This design was run with a modified .lib file in place of the original IHP SG13G2 PDK's. Gate delays, capacitances and power were changed (see the excerpt below), so these are not the results of the original IHP SG13G2. The PDK's .lef, .gds and wire RC files are unchanged.

===== config.mk =====
export PLATFORM = ihp-sg13g2
export DESIGN_NAME = bounce_scan_ctrl
export DESIGN_NICKNAME = d
export VERILOG_FILES = /design/src/rtl/scan_pkg.sv /design/src/rtl/scan_dwell_cnt.sv /design/src/rtl/bounce_scan_ctrl.sv
export SDC_FILE = /design/constraint.sdc
export NUM_CORES = 1
export LEC_CHECK = 0
export ABC_CLOCK_PERIOD_IN_PS = 800
export BUFFER_PORTS_ARGS = -buffer_cell sg13g2_buf_2
export CAP_MARGIN = 20
export CORE_MARGIN = 22
export CORE_UTILIZATION = 38
export DETAILED_ROUTE_END_ITERATION = 10
export GPL_TIMING_DRIVEN = 1
export LIB_FILES = /design/modified/sg13g2_stdcell_typ_1p20V_25C.lib
export SLEW_MARGIN = 30
export SYNTH_ARGS = -nofsm -noshare
export SYNTH_HDL_FRONTEND = slang
export SYNTH_SLANG_ARGS = --single-unit

===== constraint.sdc =====
create_clock -name clk -period 0.8 [get_ports clk]
set_input_delay 0.04 -clock clk [delete_from_list [all_inputs] [get_ports clk]]
set_output_delay 0.04 -clock clk [all_outputs]
set_load 0.01 [all_outputs]

===== src/rtl/scan_pkg.sv =====
// Shared types for the bounce/wrap position scanner: state encoding and direction constants.
package scan_pkg;

  typedef enum logic [1:0] {
    MOVE_UP = 2'd0,
    MOVE_DN = 2'd1,
    HOLD_HI = 2'd2,
    HOLD_LO = 2'd3
  } scan_state_e;

  localparam logic DIR_UP = 1'b1;
  localparam logic DIR_DN = 1'b0;

endpackage


===== src/rtl/scan_dwell_cnt.sv =====
// Loadable down-counter timing the dwell at a bound; done flags the final held step.
module scan_dwell_cnt #(
  parameter int W = 4
) (
  input  logic         clk,
  input  logic         arst_n,
  input  logic         clr,
  input  logic         load,
  input  logic [W-1:0] load_val,
  input  logic         dec,
  output logic         done
);

  logic [W-1:0] count;

  always_ff @(posedge clk or negedge arst_n) begin
    if (!arst_n) begin
      count <= '0;
    end else if (clr) begin
      count <= '0;
    end else if (load) begin
      count <= load_val;
    end else if (dec && (count != '0)) begin
      count <= count - 1'b1;
    end
  end

  // The step that sees a count of one is the last held step.
  assign done = (count == W'(1));

endmodule


===== src/rtl/bounce_scan_ctrl.sv =====
// Position scanner walking pos between runtime bounds lo..hi in bounce or wrap mode.
// Optional dwell at each bound is compiled in with `define BOUNCE_SCAN_DWELL_EN.
module bounce_scan_ctrl
  import scan_pkg::*;
#(
  parameter int POS_W   = 3,
  parameter int DWELL_W = 4
) (
  input  logic               clk,
  input  logic               arst_n,
  input  logic               step,
  input  logic               clr,
  input  logic               wrap,
  input  logic [POS_W-1:0]   lo,
  input  logic [POS_W-1:0]   hi,
  input  logic [DWELL_W-1:0] dwell,
  output logic [POS_W-1:0]   pos,
  output logic               dir,
  output logic               at_edge,
  output logic               holding
);

  scan_state_e      state, state_nxt;
  logic [POS_W-1:0] pos_nxt;
  logic             dir_nxt;
  logic             edge_nxt;
  logic             holding_nxt;
  logic             cnt_load, cnt_dec, cnt_clr, cnt_done;
  logic             dwell_go;

`ifdef BOUNCE_SCAN_DWELL_EN
  scan_dwell_cnt #(.W(DWELL_W)) u_dwell_cnt (
    .clk      (clk),
    .arst_n   (arst_n),
    .clr      (cnt_clr),
    .load     (cnt_load),
    .load_val (dwell),
    .dec      (cnt_dec),
    .done     (cnt_done)
  );
  assign dwell_go    = (dwell != '0);
  assign holding_nxt = (state_nxt == HOLD_HI) || (state_nxt == HOLD_LO);
`else
  logic unused_dwell;
  assign unused_dwell = ^{dwell, cnt_load, cnt_dec, cnt_clr};
  assign cnt_done     = 1'b0;
  assign dwell_go     = 1'b0;
  assign holding_nxt  = 1'b0;
`endif

  always_ff @(posedge clk or negedge arst_n) begin
    if (!arst_n) begin
      state   <= MOVE_UP;
      pos     <= '0;
      dir     <= DIR_UP;
      at_edge <= 1'b0;
      holding <= 1'b0;
    end else begin
      state   <= state_nxt;
      pos     <= pos_nxt;
      dir     <= dir_nxt;
      at_edge <= edge_nxt;
      holding <= holding_nxt;
    end
  end

  always_comb begin
    state_nxt = state;
    pos_nxt   = pos;
    dir_nxt   = dir;
    edge_nxt  = 1'b0;
    cnt_load  = 1'b0;
    cnt_dec   = 1'b0;
    cnt_clr   = 1'b0;

    if (clr) begin
      pos_nxt   = lo;
      dir_nxt   = DIR_UP;
      state_nxt = MOVE_UP;
      cnt_clr   = 1'b1;
    end else if (lo >= hi) begin
      // Degenerate window: park on lo every cycle, motion state frozen.
      pos_nxt = lo;
    end else if (step) begin
      if (pos < lo) begin
        pos_nxt   = lo;
        dir_nxt   = DIR_UP;
        state_nxt = MOVE_UP;
      end else if (pos > hi) begin
        pos_nxt   = hi;
        dir_nxt   = DIR_DN;
        state_nxt = MOVE_DN;
      end else begin
        case (state)
          MOVE_UP: begin
            if (pos < hi) begin
              pos_nxt = pos + 1'b1;
              if (pos_nxt == hi) begin
                edge_nxt = 1'b1;
                if (!wrap) begin
                  if (dwell_go) begin
                    state_nxt = HOLD_HI;
                    cnt_load  = 1'b1;
                  end else begin
                    state_nxt = MOVE_DN;
                    dir_nxt   = DIR_DN;
                  end
                end
              end
            end else if (wrap) begin
              pos_nxt  = lo;
              edge_nxt = 1'b1;
            end else begin
              // Sitting on hi while moving up only happens after a mode or bound change.
              pos_nxt   = hi - 1'b1;
              dir_nxt   = DIR_DN;
              state_nxt = MOVE_DN;
              edge_nxt  = (pos_nxt == lo);
            end
          end

          MOVE_DN: begin
            if (wrap) begin
              dir_nxt   = DIR_UP;
              state_nxt = MOVE_UP;
            end else if (pos > lo) begin
              pos_nxt = pos - 1'b1;
              if (pos_nxt == lo) begin
                edge_nxt = 1'b1;
                if (dwell_go) begin
                  state_nxt = HOLD_LO;
                  cnt_load  = 1'b1;
                end else begin
                  state_nxt = MOVE_UP;
                  dir_nxt   = DIR_UP;
                end
              end
            end else begin
              pos_nxt   = lo + 1'b1;
              dir_nxt   = DIR_UP;
              state_nxt = MOVE_UP;
              edge_nxt  = (pos_nxt == hi);
            end
          end

          HOLD_HI: begin
            cnt_dec = 1'b1;
            if (cnt_done) begin
              state_nxt = MOVE_DN;
              dir_nxt   = DIR_DN;
            end
          end

          HOLD_LO: begin
            cnt_dec = 1'b1;
            if (cnt_done) begin
              state_nxt = MOVE_UP;
              dir_nxt   = DIR_UP;
            end
          end

          default: begin
            state_nxt = MOVE_UP;
          end
        endcase
      end
    end
  end

endmodule


===== ihp-sg13g2_excerpts/config.mk =====
# From ihp-sg13g2/config.mk (excerpt)
# The design's config.mk overrides what is set with ?=.
export DONT_USE_CELLS += \
sg13g2_lgcp_1 \
sg13g2_sighold \
sg13g2_slgcp_1 \
sg13g2_dfrbp_2
export MIN_ROUTING_LAYER    ?= Metal2
export MAX_ROUTING_LAYER    ?= Metal5

===== ihp-sg13g2_excerpts/tech.lef =====
# From ihp-sg13g2/lef/sg13g2_tech.lef (excerpt)
LAYER Metal2
  TYPE ROUTING ;
  DIRECTION VERTICAL ;
  PITCH 0.48 ;
  WIDTH 0.20 ;
END Metal2
LAYER Metal3
  TYPE ROUTING ;
  DIRECTION HORIZONTAL ;
  PITCH 0.42 ;
  WIDTH 0.20 ;
END Metal3
LAYER Metal4
  TYPE ROUTING ;
  DIRECTION VERTICAL ;
  PITCH 0.48 ;
  WIDTH 0.20 ;
END Metal4
LAYER Metal5
  TYPE ROUTING ;
  DIRECTION HORIZONTAL ;
  PITCH 0.42 ;
  WIDTH 0.20 ;
END Metal5
# From ihp-sg13g2/lef/sg13g2_stdcell.lef (excerpt)
SITE CoreSite
  CLASS CORE ;
  SIZE 0.48 BY 3.78 ;
END CoreSite

===== ihp-sg13g2_excerpts/setRC.tcl =====
# From ihp-sg13g2/setRC.tcl (excerpt)
# kohm/um and pF/um, for estimates until the routed wires are extracted.
set_layer_rc -layer Metal2 -resistance 2.53519E-03 -capacitance 1.69121E-04
set_layer_rc -layer Metal3 -resistance 1.54329E-03 -capacitance 1.82832E-04
set_layer_rc -layer Metal4 -resistance 6.31424E-04 -capacitance 1.66454E-04
set_layer_rc -layer Metal5 -resistance 6.84051E-04 -capacitance 8.57431E-05
set_wire_rc -signal -resistance 2.07259E-03 -capacitance 1.73072E-04
set_wire_rc -clock -resistance 2.48603E-03 -capacitance 1.44812E-04

===== ihp-sg13g2_excerpts/modified/cells.lib =====
/* modified .lib (not the original values) */
/* Excerpt of the modified library that the flow read. It holds, for a selection of cell families,
   the type with the most total area after synthesis (run 1). It also covers part of the worst setup
   path after layout (run 1). Some of that path's arcs have their delay table, with only the index
   points near the path's slews and loads. Where several tables fit an arc's edges, the slowest sets
   its delay; tables that set no delay on this path are left out. Further tables are examples, with
   their first few index points only. Other cells, attributes and tables are omitted. */
/* /design/modified/sg13g2_stdcell_typ_1p20V_25C.lib (modified) */
library (sg13g2_stdcell_typ_1p20V_25C) {
  delay_model : table_lookup;
  capacitive_load_unit (1,pf);
  leakage_power_unit : "1pW";
  time_unit : "1ns";
  voltage_unit : "1V";
  input_threshold_pct_fall : 50;
  input_threshold_pct_rise : 50;
  nom_voltage : 1.2;
  output_threshold_pct_fall : 50;
  output_threshold_pct_rise : 50;
  slew_lower_threshold_pct_fall : 20;
  slew_lower_threshold_pct_rise : 20;
  slew_upper_threshold_pct_fall : 80;
  slew_upper_threshold_pct_rise : 80;
  power_lut_template (POWER_7x7ds1) {
    variable_1 : input_transition_time;
    variable_2 : total_output_net_capacitance;
  }
  lu_table_template (TIMING_DELAY_7x7ds1) {
    variable_1 : input_net_transition;
    variable_2 : total_output_net_capacitance;
  }
  power_lut_template (passive_POWER_7x1ds1) {
    variable_1 : input_transition_time;
  }
  cell (sg13g2_a21oi_1) {
    area : 9.072;
    cell_leakage_power : 81.2787;
    pin (Y) {
      direction : "output";
      function : "!((A1*A2)+B1)";
      internal_power () {
        related_pin : "B1";
        rise_power (POWER_7x7ds1) {
          index_1 ("0.0186, 0.0966, 0.174");
          index_2 ("0.001, 0.0234");
          values ( \
            "0.00191816, 0.00230087", \
            "0.00186732, 0.00208801", \
            "0.00199903, 0.00202253" \
          );
        }
      }
    }
    pin (A1) {
      direction : "input";
      capacitance : 0.00241114;
    }
    pin (A2) {
      direction : "input";
      capacitance : 0.00243959;
    }
    pin (B1) {
      direction : "input";
      capacitance : 0.00230263;
    }
  }
  cell (sg13g2_a221oi_1) {
    area : 14.5152;
    pin (Y) {
      direction : "output";
      function : "!((A1*A2)+(B1*B2)+C1)";
      timing () {
        related_pin : "C1";
        timing_sense : negative_unate;
        timing_type : combinational;
        when : "(!A1 * !A2 * B1 * !B2)";
        cell_fall (TIMING_DELAY_7x7ds1) {
          index_1 ("0.0186, 0.0966");
          index_2 ("0.001, 0.0234");
          values ( \
            "0.0221462, 0.06746", \
            "0.0442167, 0.108453" \
          );
        }
      }
    }
    pin (A1) {
      direction : "input";
      capacitance : 0.00237324;
    }
    pin (A2) {
      direction : "input";
      capacitance : 0.00240198;
    }
    pin (B1) {
      direction : "input";
      capacitance : 0.00233962;
    }
    pin (B2) {
      direction : "input";
      capacitance : 0.00241647;
    }
    pin (C1) {
      direction : "input";
      capacitance : 0.00228472;
    }
  }
  cell (sg13g2_and2_1) {
    area : 9.072;
    cell_leakage_power : 110.088;
    pin (X) {
      direction : "output";
      function : "(A*B)";
      timing () {
        related_pin : "A";
        timing_sense : positive_unate;
        timing_type : combinational;
        cell_rise (TIMING_DELAY_7x7ds1) {
          index_1 ("0.0186, 0.0966");
          index_2 ("0.001, 0.0234");
          values ( \
            "0.0483972, 0.0986099", \
            "0.0718957, 0.122819" \
          );
        }
      }
    }
    pin (A) {
      direction : "input";
      capacitance : 0.00244086;
    }
    pin (B) {
      direction : "input";
      capacitance : 0.00243468;
    }
  }
  cell (sg13g2_buf_8) {
    area : 23.5872;
    cell_leakage_power : 782.74;
    pin (X) {
      direction : "output";
      function : "A";
      timing () {
        related_pin : "A";
        timing_sense : positive_unate;
        timing_type : combinational;
        cell_rise (TIMING_DELAY_7x7ds1) {
          index_1 ("0.0186, 0.0966, 0.174");
          index_2 ("0.001, 0.1872");
          values ( \
            "0.0268178, 0.0617813", \
            "0.0449657, 0.0804936", \
            "0.0567725, 0.0932429" \
          );
        }
      }
    }
    pin (A) {
      direction : "input";
      capacitance : 0.00925104;
    }
  }
  cell (sg13g2_dfrbpq_1) {
    area : 48.9888;
    cell_leakage_power : 423.728;
    pin (Q) {
      direction : "output";
      function : "IQ";
    }
    pin (CLK) {
      direction : "input";
      capacitance : 0.00324053;
      internal_power () {
        rise_power (passive_POWER_7x1ds1) {
          index_1 ("0.0186, 0.0966, 0.174");
          values ( \
            "0.0135876, 0.0131124, 0.0131449" \
          );
        }
      }
    }
    pin (D) {
      direction : "input";
      capacitance : 0.00166096;
    }
    pin (RESET_B) {
      direction : "input";
      capacitance : 0.00595139;
    }
    ff (IQ,IQN) {
      clear : "RESET_B'";
      clocked_on : "CLK";
      next_state : "D";
    }
  }
  cell (sg13g2_dfrbpq_2) {
    area : 50.8032;
    pin (Q) {
      direction : "output";
      function : "IQ";
      timing () {
        related_pin : "CLK";
        timing_sense : non_unate;
        timing_type : rising_edge;
        cell_fall (TIMING_DELAY_7x7ds1) {
          index_1 ("0.0186, 0.0966, 0.174");
          index_2 ("0.001, 0.0468, 0.078");
          values ( \
            "0.0984096, 0.13521, 0.155895", \
            "0.12058, 0.157338, 0.178045", \
            "0.135516, 0.172271, 0.19298" \
          );
        }
      }
    }
    pin (CLK) {
      direction : "input";
      capacitance : 0.0032515;
    }
    pin (D) {
      direction : "input";
      capacitance : 0.00166524;
    }
    pin (RESET_B) {
      direction : "input";
      capacitance : 0.00600294;
    }
    ff (IQ,IQN) {
      clear : "RESET_B'";
      clocked_on : "CLK";
      next_state : "D";
    }
  }
  cell (sg13g2_inv_1) {
    area : 5.4432;
    cell_leakage_power : 63.0032;
    pin (Y) {
      direction : "output";
      function : "!(A)";
      timing () {
        related_pin : "A";
        timing_sense : negative_unate;
        timing_type : combinational;
        cell_rise (TIMING_DELAY_7x7ds1) {
          index_1 ("0.0186, 0.0966, 0.174");
          index_2 ("0.001, 0.0234");
          values ( \
            "0.0111049, 0.0458443", \
            "0.02151, 0.0687847", \
            "0.026708, 0.0869562" \
          );
        }
      }
    }
    pin (A) {
      direction : "input";
      capacitance : 0.00298215;
    }
  }
  cell (sg13g2_mux2_1) {
    area : 18.144;
    cell_leakage_power : 177.364;
    pin (X) {
      direction : "output";
      function : "(!S*A0)+(S*A1)";
      timing () {
        related_pin : "A0";
        timing_sense : positive_unate;
        timing_type : combinational;
        cell_rise (TIMING_DELAY_7x7ds1) {
          index_1 ("0.0186, 0.0966");
          index_2 ("0.001, 0.0234");
          values ( \
            "0.0419918, 0.0795274", \
            "0.0608677, 0.0985802" \
          );
        }
      }
    }
    pin (A0) {
      direction : "input";
      capacitance : 0.00325324;
    }
    pin (A1) {
      direction : "input";
      capacitance : 0.00337499;
    }
    pin (S) {
      direction : "input";
      capacitance : 0.00590886;
    }
  }
  cell (sg13g2_nand2_1) {
    area : 7.2576;
    cell_leakage_power : 103.994;
    pin (Y) {
      direction : "output";
      function : "!(A*B)";
      timing () {
        related_pin : "A";
        timing_sense : negative_unate;
        timing_type : combinational;
        cell_rise (TIMING_DELAY_7x7ds1) {
          index_1 ("0.0186, 0.0966, 0.174");
          index_2 ("0.001, 0.0234, 0.039");
          values ( \
            "0.0186288, 0.0712254, 0.106679", \
            "0.0358386, 0.106201, 0.142919", \
            "0.044427, 0.133913, 0.175016" \
          );
        }
      }
    }
    pin (A) {
      direction : "input";
      capacitance : 0.00352083;
    }
    pin (B) {
      direction : "input";
      capacitance : 0.00363331;
    }
  }
  cell (sg13g2_nor2_1) {
    area : 7.2576;
    cell_leakage_power : 59.7049;
    pin (Y) {
      direction : "output";
      function : "!(A+B)";
    }
    pin (A) {
      direction : "input";
      capacitance : 0.00319271;
    }
    pin (B) {
      direction : "input";
      capacitance : 0.00306501;
    }
  }
  cell (sg13g2_nor2b_1) {
    area : 9.072;
    pin (Y) {
      direction : "output";
      function : "!(A+!B_N)";
      timing () {
        related_pin : "A";
        timing_sense : negative_unate;
        timing_type : combinational;
        cell_rise (TIMING_DELAY_7x7ds1) {
          index_1 ("0.0186, 0.0966");
          index_2 ("0.001, 0.0234");
          values ( \
            "0.0226061, 0.107576", \
            "0.0372826, 0.13015" \
          );
        }
      }
    }
    pin (A) {
      direction : "input";
      capacitance : 0.00306965;
    }
    pin (B_N) {
      direction : "input";
      capacitance : 0.00237923;
    }
  }
  cell (sg13g2_nor3_1) {
    area : 9.072;
    pin (Y) {
      direction : "output";
      function : "!(A+B+C)";
      timing () {
        related_pin : "B";
        timing_sense : negative_unate;
        timing_type : combinational;
        cell_fall (TIMING_DELAY_7x7ds1) {
          index_1 ("0.0186, 0.0966, 0.174");
          index_2 ("0.001, 0.0234");
          values ( \
            "0.0175105, 0.0491588", \
            "0.0355394, 0.0789856", \
            "0.045687, 0.101571" \
          );
        }
      }
    }
    pin (A) {
      direction : "input";
      capacitance : 0.00316153;
    }
    pin (B) {
      direction : "input";
      capacitance : 0.00317337;
    }
    pin (C) {
      direction : "input";
      capacitance : 0.0030437;
    }
  }
  cell (sg13g2_nor4_2) {
    area : 21.7728;
    pin (Y) {
      direction : "output";
      function : "!(A+B+C+D)";
      timing () {
        related_pin : "B";
        timing_sense : negative_unate;
        timing_type : combinational;
        cell_rise (TIMING_DELAY_7x7ds1) {
          index_1 ("0.0186, 0.0966, 0.174");
          index_2 ("0.001, 0.0468");
          values ( \
            "0.0680973, 0.243974", \
            "0.0843341, 0.261061", \
            "0.0949018, 0.274651" \
          );
        }
      }
    }
    pin (A) {
      direction : "input";
      capacitance : 0.00604682;
    }
    pin (B) {
      direction : "input";
      capacitance : 0.00600302;
    }
    pin (C) {
      direction : "input";
      capacitance : 0.00595566;
    }
    pin (D) {
      direction : "input";
      capacitance : 0.00581067;
    }
  }
  cell (sg13g2_o21ai_1) {
    area : 9.072;
    cell_leakage_power : 173.497;
    pin (Y) {
      direction : "output";
      function : "!((A1+A2)*B1)";
      timing () {
        related_pin : "A1";
        timing_sense : negative_unate;
        timing_type : combinational;
        cell_rise (TIMING_DELAY_7x7ds1) {
          index_1 ("0.0186, 0.0966");
          index_2 ("0.001, 0.0234, 0.039");
          values ( \
            "0.0494627, 0.165484, 0.244928", \
            "0.0705577, 0.189464, 0.269117" \
          );
        }
      }
      internal_power () {
        related_pin : "B1";
        rise_power (POWER_7x7ds1) {
          index_1 ("0.0186, 0.0966");
          index_2 ("0.001, 0.0234, 0.039");
          values ( \
            "0.00112199, 0.00146223, 0.00145718", \
            "0.00102038, 0.00130586, 0.00133168" \
          );
        }
      }
    }
    pin (A1) {
      direction : "input";
      capacitance : 0.00397843;
    }
    pin (A2) {
      direction : "input";
      capacitance : 0.00394191;
    }
    pin (B1) {
      direction : "input";
      capacitance : 0.00378736;
    }
  }
  cell (sg13g2_or3_1) {
    area : 12.7008;
    cell_leakage_power : 126.8;
    pin (X) {
      direction : "output";
      function : "(A+B+C)";
    }
    pin (A) {
      direction : "input";
      capacitance : 0.00290554;
    }
    pin (B) {
      direction : "input";
      capacitance : 0.00283095;
    }
    pin (C) {
      direction : "input";
      capacitance : 0.00269145;
    }
  }
  cell (sg13g2_or3_2) {
    area : 14.5152;
    pin (X) {
      direction : "output";
      function : "(A+B+C)";
      timing () {
        related_pin : "B";
        timing_sense : positive_unate;
        timing_type : combinational;
        cell_fall (TIMING_DELAY_7x7ds1) {
          index_1 ("0.0186, 0.0966");
          index_2 ("0.001, 0.0468, 0.078");
          values ( \
            "0.081126, 0.126598, 0.14691", \
            "0.095475, 0.141111, 0.161671" \
          );
        }
      }
    }
    pin (A) {
      direction : "input";
      capacitance : 0.00289597;
    }
    pin (B) {
      direction : "input";
      capacitance : 0.00282412;
    }
    pin (C) {
      direction : "input";
      capacitance : 0.00268432;
    }
  }
  cell (sg13g2_tielo) {
    area : 7.2576;
    cell_leakage_power : 42.8075;
    pin (L_LO) {
      direction : "output";
      function : "0";
    }
  }
  cell (sg13g2_xor2_1) {
    area : 14.5152;
    cell_leakage_power : 197.754;
    pin (X) {
      direction : "output";
      function : "(A^B)";
      timing () {
        related_pin : "A";
        timing_sense : non_unate;
        timing_type : combinational;
        cell_rise (TIMING_DELAY_7x7ds1) {
          index_1 ("0.0186, 0.0966, 0.174");
          index_2 ("0.001, 0.0234, 0.039");
          values ( \
            "0.0416956, 0.135374, 0.199533", \
            "0.0620111, 0.158875, 0.223243", \
            "0.0744435, 0.178657, 0.243565" \
          );
        }
      }
    }
    pin (A) {
      direction : "input";
      capacitance : 0.00471112;
    }
    pin (B) {
      direction : "input";
      capacitance : 0.0042112;
    }
  }
}

The following results are with the modified .lib, not the original.
# ---- Cells and area after synthesis (run 1), for the excerpt's cell types
# lib_cell count total_area_um2
set synth_cells_by_type {}
lappend synth_cells_by_type {dfrbpq_1 6 293.9}
lappend synth_cells_by_type {o21ai_1 25 226.8}
lappend synth_cells_by_type {a21oi_1 16 145.2}
lappend synth_cells_by_type {a221oi_1 9 130.6}
lappend synth_cells_by_type {nand2_1 14 101.6}
lappend synth_cells_by_type {nor2_1 14 101.6}
lappend synth_cells_by_type {buf_8 4 94.3}
lappend synth_cells_by_type {nor3_1 9 81.6}
lappend synth_cells_by_type {inv_1 10 54.4}
lappend synth_cells_by_type {mux2_1 3 54.4}
lappend synth_cells_by_type {nor2b_1 6 54.4}
lappend synth_cells_by_type {xor2_1 3 43.5}
lappend synth_cells_by_type {or3_1 2 25.4}
lappend synth_cells_by_type {nor4_2 1 21.8}
lappend synth_cells_by_type {and2_1 2 18.1}
lappend synth_cells_by_type {tielo 1 7.3}
lappend synth_cells_by_type {{other types (17)} 46 536.8}
lappend synth_cells_by_type {total 171 1992.0}

# ---- Cell delays on the worst setup path of the routed design (run 1)
# Loads are pin plus wire capacitance. Wire resistance can move a delay away from a plain table lookup.
dict set report layout_path_start {
  path_kind {reg-to-reg}
  launch_clock_arrival_ns 0.0724
}
# lib_cell arc edge_in_out wire_delay_in_ns input_slew_ns output_load_pF cell_delay_ns t_out_ns
set layout_path_arcs {}
lappend layout_path_arcs {dfrbpq_2 {CLK to Q} {rise to fall} 0.0000 0.0150 0.0339 0.1235 0.1958}
lappend layout_path_arcs {nor2b_1 {A to Y} {fall to rise} 0.0004 0.0381 0.0216 0.1060 0.3022}
lappend layout_path_arcs {nor3_1 {B to Y} {rise to fall} 0.0002 0.1230 0.0130 0.0644 0.3668}
lappend layout_path_arcs {or3_2 {B to X} {fall to fall} 0.0001 0.0437 0.0426 0.1261 0.4931}
lappend layout_path_arcs {nor4_2 {B to Y} {fall to rise} 0.0007 0.0544 0.0110 0.1138 0.6076}
lappend layout_path_arcs {a21o_1 {A2 to X} {rise to rise} 0.0000 0.0966 0.0077 0.1223 0.7300}
lappend layout_path_arcs {a221oi_1 {C1 to Y} {rise to fall} 0.0001 0.0399 0.0048 0.0367 0.7668}
dict set report layout_capture {
  t_arrival_ns 0.7668
  t_required_ns 0.7955
  slack_ns 0.0287
}

The following results are with the modified .lib, not the original.
==> results of run 1 <==
-- power by group --
group,switching (mW),internal (mW),total (mW)
clock,0.0714,0.115,0.186
combinational,0.369,0.244,0.613
sequential,0.0343,0.555,0.589
total,0.474,0.914,1.39
-- worst min-delay path by stage --
stage                     slack (ps)  cells past startpoint   start  endpoint
after floorplan                  100                      0  arst_n   at_edge
after global placement           160                      1  arst_n    pos[0]
after detailed placement         160                      1  arst_n    pos[0]
after CTS                         90                      1  arst_n    pos[0]
after global routing              90                      1  arst_n    pos[0]
final                             90                      1  arst_n    pos[0]
-- per-layer routing --
metal,up-vias,global-route usage [%],share of wire (%)
Metal1,707,-,-
Metal2,648,13.0,51
Metal3,55,7.52,43
Metal4,0,0,5.8
Metal5,-,0,0
-- through the flow --
stage | std cells | power [mW] | TNS, ps
after floorplan | 171 | 0.993 | 0
after global placement | 206 | 1.14 | 0
after detailed placement | 206 | 1.15 | -24.9
after CTS | 209 | 1.35 | 0
after global routing | 213 | 1.47 | -22.9
final | 213 | 1.39 | 0
-- layout make-up --
type,count,area share [%]
sequential,6,13.2
multi-input combinational,139,62.9
tie,1,0.321
inverter,12,3.05
clock buffer,3,1.92
timing repair buffer,52,18.6
-- Yosys cell counts --
master and count:
a21o_1 6, a21oi_1 16, a221oi_1 9, a22oi_1 6, and2_1 2, and3_1 1
buf_1 4, buf_16 1, buf_2 1, buf_4 3, buf_8 4, dfrbpq_1 6
inv_1 10, inv_2 2, mux2_1 3, nand2_1 14, nand2b_1 8, nand2b_2 1
nand3b_1 1, nand4_1 3, nor2_1 14, nor2b_1 6, nor3_1 9, nor4_1 5
nor4_2 1, o21ai_1 25, or2_1 1, or3_1 2, or4_1 1, or4_2 1
tielo 1, xnor2_1 1, xor2_1 3
-- flip-flops by register name, indices dropped and copies added, names as in the netlist --
register,count
dir,1
at_edge,1
state,1
pos,3
-- cell families (layout without fill, tap and decap cells) --
logic type | count (synthesis) | after routing | share of synthesized area (%)
xor+xnor | 4 | 4 | 2.91
flops | 6 | 6 | 14.8
other cells | 1 | 1 | 0.364
mux | 3 | 3 | 2.73
buf+inv | 25 | 67 | 14.6
simple gates | 70 | 70 | 32.3
compound gates | 62 | 62 | 32.3
-- critical path, stage by stage, from the launching register on --
cell and delay [ps]:
dfrbpq_2 120, nor2b_1 110, nor3_1 60, or3_2 130
nor4_2 110, a21o_1 120, a221oi_1 40
-- repair_timing --
item | 4_1_cts | 5_1_grt
endpoints found under the setup margin | 0 | 5
gates resized for setup | 0 | 11
endpoints found under the hold margin | 0 | 0
setup buffers | 0 | 4
==> impl_metrics.json, run 1 <==
{
  "gp_congestion": 0.512,
  "report.final.slew_viol_count": 0,
  "regArea_um2": 299,
  "layout-drive-gt1-share_pct": 17.4,
  "rsz0062_at_grt": "true",
  "routed-wl-metal4_um": 294,
  "postSynthCellCount": 171,
  "clock_sinks": 6,
  "via_count": 1410,
  "via_per_inst": 6.62,
  "nFillCells": 325,
  "hold_violations": 0,
  "core_um2": 4900,
  "cts-root-buf": "buf_4",
  "setup_viol": 0,
  "postRouteWirelength_mm": 5.03,
  "ant_nets": 0,
  "fmax_mhz": 1300,
  "io_pins": 21,
  "critPathRequiredTime_ps": 800,
  "drv_fanout": 0,
  "postSynthAreaPerCell_um2": 11.7,
  "post-place-ws_ps": -12.8,
  "yosys-top-cells-area": "dfrbpq_1 (15%), o21ai_1 (11%), a21oi_1 (7.3%)",
  "hpwl_mm": 4.03,
  "synth_top_area_share_pct": 14.8,
  "hp-class": "in -> async",
  "io_buffers": 15,
  "skew_ps": 1.20,
  "fin_nets": 230,
  "ys_seq_elements": 6,
  "maxCapViolCount": 0,
  "slew_headroom_pct": 94.4,
  "dr.pass1.iters": 4,
  "peakVddDrop_mv": 2.51,
  "fp.dieW_um": 116,
  "clock_latency_ps": 70,
  "grt_overflow": 0,
  "synth_area_um2": 1990,
  "drt_iter0_markers": 157,
  "p_leak_nw": 134,
  "crit_end": "pos[0]",
  "drt-wirelength-per-cell_um": 23.6,
  "r2r_slack_ps": 30,
  "worstReg2RegEnd": "pos[0]",
  "drc": 0,
  "antenna_cells": 0,
  "synth_area_leader_cell": "dfrbpq_1",
  "grt_max_degree": 9,
  "p_per_area_nw_per_um2": 614,
  "clock_path_buffers": 2,
  "crit_type": "reg -> reg",
  "grt_pass1_wl_mm": 7.95,
  "clk_pin_slew_ps": 20,
  "routed-wl-metal3_mm": 2.16,
  "finalWorstSetupSlack_ps": 28.7,
  "syn2layout_area_growth_pct": 13.6,
  "final_util_pct": 46.2,
  "mostFrequentLayoutCells": "buf_1 (31), o21ai_1 (25), buf_2 (20), nand2_1 (14), nor2_1 (14)",
  "placed_cell_area_um2": 2150,
  "wl_metal2_mm": 2.58,
  "yosys_warnings": 1,
  "period_minus_slack_ps": 771,
  "cp-startpoint": "pos[2]",
  "start_util_pct": 40.7,
  "finalCritPeriodShare_pct": 96.4,
  "crit_path_max_fanout": 7,
  "r2r_cells": 6,
  "multiInputGateArea_um2": 1420,
  "dieArea_um2": 13600,
  "htreeDepth": 1,
  "holdBufCountCts": 0,
  "rows": 18,
  "n_tap_cell": 0,
  "layout_commonest_cell": "buf_1",
  "status": "completed",
  "ys_seq_area_share_pct": 14.8,
  "antenna_found_initial": 0,
  "worst_slew_pin_slew_ps": 140,
  "cts_buffers": 3,
  "worstSetupStartpointType": "flop",
  "syn-num-nets": 186,
  "final_area_um2": 2260,
  "grt_pass1_vias": 1342,
  "cp-end-kind": "flop",
  "track_usage_pct": 4.95,
  "die_h_um": 116,
  "r2r_start": "pos[2]",
  "holdWs_ps": 87.4,
  "yosysUniqueCellTypes": 33,
  "arrival_ps": 770,
  "cts_tree": "done"
}
(Power assumes the default switching activity.)
==> run 2: changes to the inputs <==
--- a/config.mk
+++ b/config.mk
@@ -13,7 +13,9 @@
 export DETAILED_ROUTE_END_ITERATION = 10
 export GPL_TIMING_DRIVEN = 1
 export LIB_FILES = /design/modified/sg13g2_stdcell_typ_1p20V_25C.lib
+export PLACE_DENSITY = 0.56
 export SLEW_MARGIN = 30
 export SYNTH_ARGS = -nofsm -noshare
 export SYNTH_HDL_FRONTEND = slang
+export SYNTH_HIERARCHICAL = 1
 export SYNTH_SLANG_ARGS = --single-unit
The following results are with the modified .lib, not the original.
==> impl_metrics.json, run 2 <==
{
  "layout-drive-gt1-share_pct": 18.5,
  "yosysMostFrequentCell": "o21ai_1",
  "core_um2": 4900,
  "finalCritPeriodShare_pct": 95.6,
  "antenna_found_initial": 0,
  "grt_overflow": 0,
  "cts-root-buf": "buf_4",
  "rows": 18,
  "postRouteWirelength_mm": 4.80,
  "skew_ps": 0.108,
  "gp_congestion": 0.487,
  "drt-wirelength-per-cell_um": 22.7,
  "antenna_cells": 0,
  "drc": 0,
  "slew_headroom_pct": 93.3,
  "routed-wl-metal3_mm": 2.18,
  "fin_nets": 228,
  "grt_pass1_vias": 1312,
  "peakVddDrop_mv": 3.81,
  "holdBufCountCts": 0,
  "hold_violations": 0,
  "drt_iter0_markers": 126,
  "p_per_area_nw_per_um2": 613,
  "postSynthCellCount": 171,
  "via_count": 1385,
  "synth_area_leader_cell": "dfrbpq_1",
  "dr.pass1.iters": 4,
  "die_h_um": 116,
  "io_pins": 21,
  "cts_buffers": 3,
  "n_tap_cell": 0,
  "cp-end-kind": "flop",
  "synth_top_area_share_pct": 14.8,
  "io_buffers": 15,
  "start_util_pct": 40.7,
  "r2r_cells": 8,
  "nFillCells": 323,
  "yosys_warnings": 3,
  "yosys-top-cells-area": "dfrbpq_1 (15%), o21ai_1 (11%), a21oi_1 (7.3%)",
  "maxCapViolCount": 0,
  "mostFrequentLayoutCells": "o21ai_1 (25), buf_2 (25), buf_1 (23), a21oi_1 (15)",
  "syn2layout_area_growth_pct": 13.4,
  "cts_tree": "done",
  "crit_path_max_fanout": 6,
  "syn-num-nets": 186,
  "critPathRequiredTime_ps": 800,
  "dieArea_um2": 13600,
  "postSynthAreaPerCell_um2": 11.7,
  "yosysUniqueCellTypes": 33,
  "ys_seq_elements": 6,
  "largest_reg_flops": 3,
  "period_minus_slack_ps": 765,
  "p_leak_nw": 135,
  "crit_type": "reg -> reg",
  "synth_area_um2": 1990,
  "final_util_pct": 46.1,
  "dp_cells": 205,
  "report.final.slew_viol_count": 0,
  "regMostFlops": "pos",
  "grt_max_degree": 9,
  "ys.flop_type": "dfrbpq_1",
  "clock_latency_ps": 70,
  "worst_slew_pin_slew_ps": 167,
  "stdcell_count": 211,
  "setup_viol": 0,
  "arrival_ps": 770,
  "track_usage_pct": 4.84,
  "ant_nets": 0,
  "fp.dieW_um": 116,
  "status": "completed",
  "tns_ps": 0,
  "hpwl_mm": 3.94,
  "clock_path_buffers": 2,
  "drv_fanout": 0,
  "clk_pin_slew_ps": 10,
  "worstSetupStartpointType": "flop",
  "hp-class": "in -> async",
  "via_per_inst": 6.56,
  "ys_seq_area_share_pct": 14.8,
  "synth_common_cells": "o21ai_1 (25), a21oi_1 (16), nand2_1 (14), nor2_1 (14), inv_1 (10)",
  "routed-wl-metal4_um": 363,
  "fmax_mhz": 1310,
  "wl_metal2_mm": 2.26,
  "clock_sinks": 6,
  "grt_pass1_wl_mm": 7.69,
  "htreeDepth": 1
}
## run 2: cell count changes in the layout (fill, tap and decap cells not counted)
cell      before  now
buf_8          0    1
a21oi_2        3    1
dfrbpq_1       3    4
buf_1         31   23
or3_1          1    2
a21oi_1       13   15
dfrbpq_2       3    2
buf_2         20   25
or3_2          1    0
## run 2: layout make-up
type | count | area (um^2) | share of cell area, %
flip-flops and latches | 6 | 298 | 13.2
tie cells | 1 | 7.26 | 0.321
multi-input cells | 139 | 1410 | 62.4
inverters | 12 | 68.9 | 3.05
clock buffers | 3 | 43.5 | 1.93
repair buffers | 50 | 432 | 19.1
## run 2: logic make-up after synthesis
group | share of synthesized area [%]
flip-flops | 14.8
other | 0.364
AND/OR/NAND/NOR | 32.3
buffers and inverters | 14.6
XOR/XNOR | 2.91
multiplexers | 2.73
AO/OA/AOI/OAI | 32.3
## run 2: final timing paths
path / from / to / slack [ps]
setup / recovery: pos[0] / pos[1] / 40
max in group asynchronous: arst_n / pos[0] / 700
setup reg to reg: pos[0] / pos[1] / 40
min in group clk: clr / state[0] / 120
hold reg to reg: dir / dir / 190
hold / removal: arst_n / pos[2] / 90
## run 2: layer usage
layer | global-route usage, % | share of wire [%]
Metal2 | 12.4 | 47
Metal3 | 7.57 | 45
Metal4 | 0 | 7.6
Metal5 | 0 | 0
## run 2: report_power, final
group	internal (mW)	switching (mW)
logic	0.252	0.367
registers	0.552	0.0284
clock network	0.115	0.0705
total	0.919	0.466
## run 2: critical path, stage by stage (launching register included)
cell	delay, ps
dfrbpq_2	120
buf_2	60
buf_8	40
xnor2_1	70
o21ai_1	50
a21oi_1	80
a21oi_2	60
a221oi_1	130
nand2b_1	80
## run 2: timing repair
| action | CTS | global route |
|---|---|---|
| setup endpoints to repair | 0 | 5 |
| gates resized for setup | 0 | 7 |
| setup buffers | 0 | 3 |
## run 2: stage by stage
step	area, um^2	worst slack (ps)	power (mW)	hold WS (ps)
after global routing	2260	-15.6	1.47	84.8
final	2260	35.0	1.39	86.3
after CTS	2220	0.207	1.35	85.2
after detailed placement	2170	7.33	1.16	160
after global placement	2170	-2.18	1.16	158
after floorplan	1990	17.9	0.993	97.2
==> run 3: changes to the inputs <==
--- a/config.mk
+++ b/config.mk
@@ -14,7 +14,8 @@
 export GPL_TIMING_DRIVEN = 1
 export LIB_FILES = /design/modified/sg13g2_stdcell_typ_1p20V_25C.lib
 export PLACE_DENSITY = 0.56
-export SLEW_MARGIN = 30
+export RECOVER_POWER = 100
+export SLEW_MARGIN = 25
 export SYNTH_ARGS = -nofsm -noshare
 export SYNTH_HDL_FRONTEND = slang
 export SYNTH_HIERARCHICAL = 1
The following results are with the modified .lib, not the original.
==> impl_metrics.json, run 3 (synthesis results as in run 2) <==
{
  "antenna_cells": 0,
  "rows": 18,
  "grt_pass1_vias": 1312,
  "holdBufCountCts": 0,
  "maxCapViolCount": 0,
  "pwr-share-clk_pct": 13.4,
  "use_metal4_pct": 0,
  "htreeDepth": 1,
  "hold_violations": 0,
  "swShare_pct": 33.7,
  "skew_ps": 0.0524,
  "grt_overflow": 0,
  "dp_cells": 205,
  "setup_viol": 0,
  "gr-max-usage-layer": "Metal2",
  "track_usage_pct": 4.84,
  "period_minus_slack_ps": 760,
  "core_um2": 4900,
  "report.final.slew_viol_count": 0,
  "combinationalPowerShare_pct": 44.6,
  "cp-end-kind": "flop",
  "metal2_usage_pct": 12.4,
  "start_util_pct": 40.7,
  "power_switching_uw": 466,
  "crit_type": "reg -> reg",
  "worstSetupStartpointType": "flop",
  "cts-root-buf": "buf_4",
  "critPathRequiredTime_ps": 800,
  "worst_slew_pin_slew_ps": 172,
  "r2r_cells": 8,
  "n_tap_cell": 0,
  "hp-class": "in -> async",
  "r2r_start": "pos[0]",
  "postRouteWirelength_mm": 4.81,
  "finalPower_mw": 1.38,
  "mostFrequentLayoutCells": "buf_1 (27), o21ai_1 (25), buf_2 (21), a21oi_1 (15)",
  "layout_commonest_cell": "buf_1",
  "grt_max_degree": 9,
  "via_count": 1388,
  "stdcell_count": 211,
  "syn2layout_area_growth_pct": 13.0,
  "nFillCells": 325,
  "drc": 0,
  "cts_buffers": 3,
  "drv_fanout": 0,
  "io_pins": 21,
  "fin_nets": 228,
  "clock_latency_ps": 70,
  "finalCritPeriodShare_pct": 95.1,
  "hpwl_mm": 3.94,
  "via_per_inst": 6.58,
  "drt_iter0_markers": 108,
  "grt_pass1_wl_mm": 7.69,
  "dieArea_um2": 13600,
  "r2r_slack_ps": 40,
  "crit_end": "pos[1]",
  "dr.pass1.iters": 4,
  "arrival_ps": 760,
  "die_h_um": 116,
  "clock_sinks": 6,
  "io_buffers": 15,
  "ant_nets": 0,
  "fp.dieW_um": 116,
  "slew_headroom_pct": 93.1,
  "worstReg2RegEnd": "pos[1]",
  "p_seq_share_pct": 41.9,
  "crit_path_max_fanout": 6,
  "antenna_found_initial": 0,
  "clock_path_buffers": 2,
  "peakVddDrop_mv": 3.81,
  "final_util_pct": 46.0,
  "cts_tree": "done",
  "status": "completed",
  "regMostFlops": "pos",
  "internal_power_uw": 917,
  "gp_congestion": 0.487,
  "p_leak_nw": 135,
  "cp-startpoint": "pos[0]",
  "largest_reg_flops": 3,
  "clk_pin_slew_ps": 10,
  "use_metal3_pct": 7.57,
  "fmax_mhz": 1310,
  "p_per_area_nw_per_um2": 614,
  "layout-drive-gt1-share_pct": 16.6,
  "drt-wirelength-per-cell_um": 22.8
}
## run 3: changes by cell type in the layout (fill, tap and decap cells not counted)
cell	delta
buf_1	+4
buf_2	-4
## run 3: metal layers
layer | vias up | wire length, um
Metal5 | - | 0
Metal4 | 0 | 370
Metal3 | 62 | 2210
Metal2 | 624 | 2220
Metal1 | 702 | -
## run 3: worst min path at each step
stage / endpoint / slack, ps / cells past startpoint
6_report: pos[2] / 120 / 1
5_1_grt: pos[2] / 120 / 1
4_1_cts: pos[2] / 90 / 1
3_5_place_dp: pos[2] / 160 / 1
3_3_place_gp: pos[0] / 160 / 1
2_1_floorplan: at_edge / 100 / 0
## run 3: worst max-delay path: stages (launching register included)
cell and delay, ps:
dfrbpq_2 120, buf_2 60, buf_8 40, xnor2_1 70
o21ai_1 50, a21oi_1 80, a21oi_2 60, a221oi_1 130
nand2b_1 80
## run 3: repair_timing
action / CTS / global route
resized for setup: 0 / 7
endpoints found under the setup margin: 0 / 5
setup buffers: 0 / 3
## run 3: metrics by stage
| step | TNS, ps | instance area, um^2 | setup WS [ps] | hold WS [ps] |
|---|---|---|---|---|
| floorplan | 0 | 1990 | 17.9 | 97.2 |
| global placement | -2.18 | 2170 | -2.18 | 158 |
| detailed placement | 0 | 2170 | 7.33 | 160 |
| CTS | 0 | 2220 | 0.207 | 85.2 |
| global route | -15.6 | 2250 | -15.6 | 119 |
| finish | 0 | 2250 | 39.5 | 117 |
## run 3: area by class of cell
| cell class | count | area, um^2 | share of cell area, % |
|---|---|---|---|
| inverters | 12 | 68.9 | 3.06 |
| multi-input cells | 139 | 1410 | 62.6 |
| clock buffers | 3 | 43.5 | 1.93 |
| tie cells | 1 | 7.26 | 0.322 |
| flip-flops and latches | 6 | 298 | 13.2 |
| repair buffers | 50 | 425 | 18.9 |
## run 3: power groups by stage
stage          Combinational [mW]  Sequential, mW  Clock [mW]
2_1_floorplan               0.424           0.569           0
4_1_cts                     0.589           0.576       0.191
3_5_place_dp                0.587           0.577           0
6_report                    0.617           0.580       0.186
3_3_place_gp                0.581           0.577           0
5_1_grt                     0.679           0.584       0.207
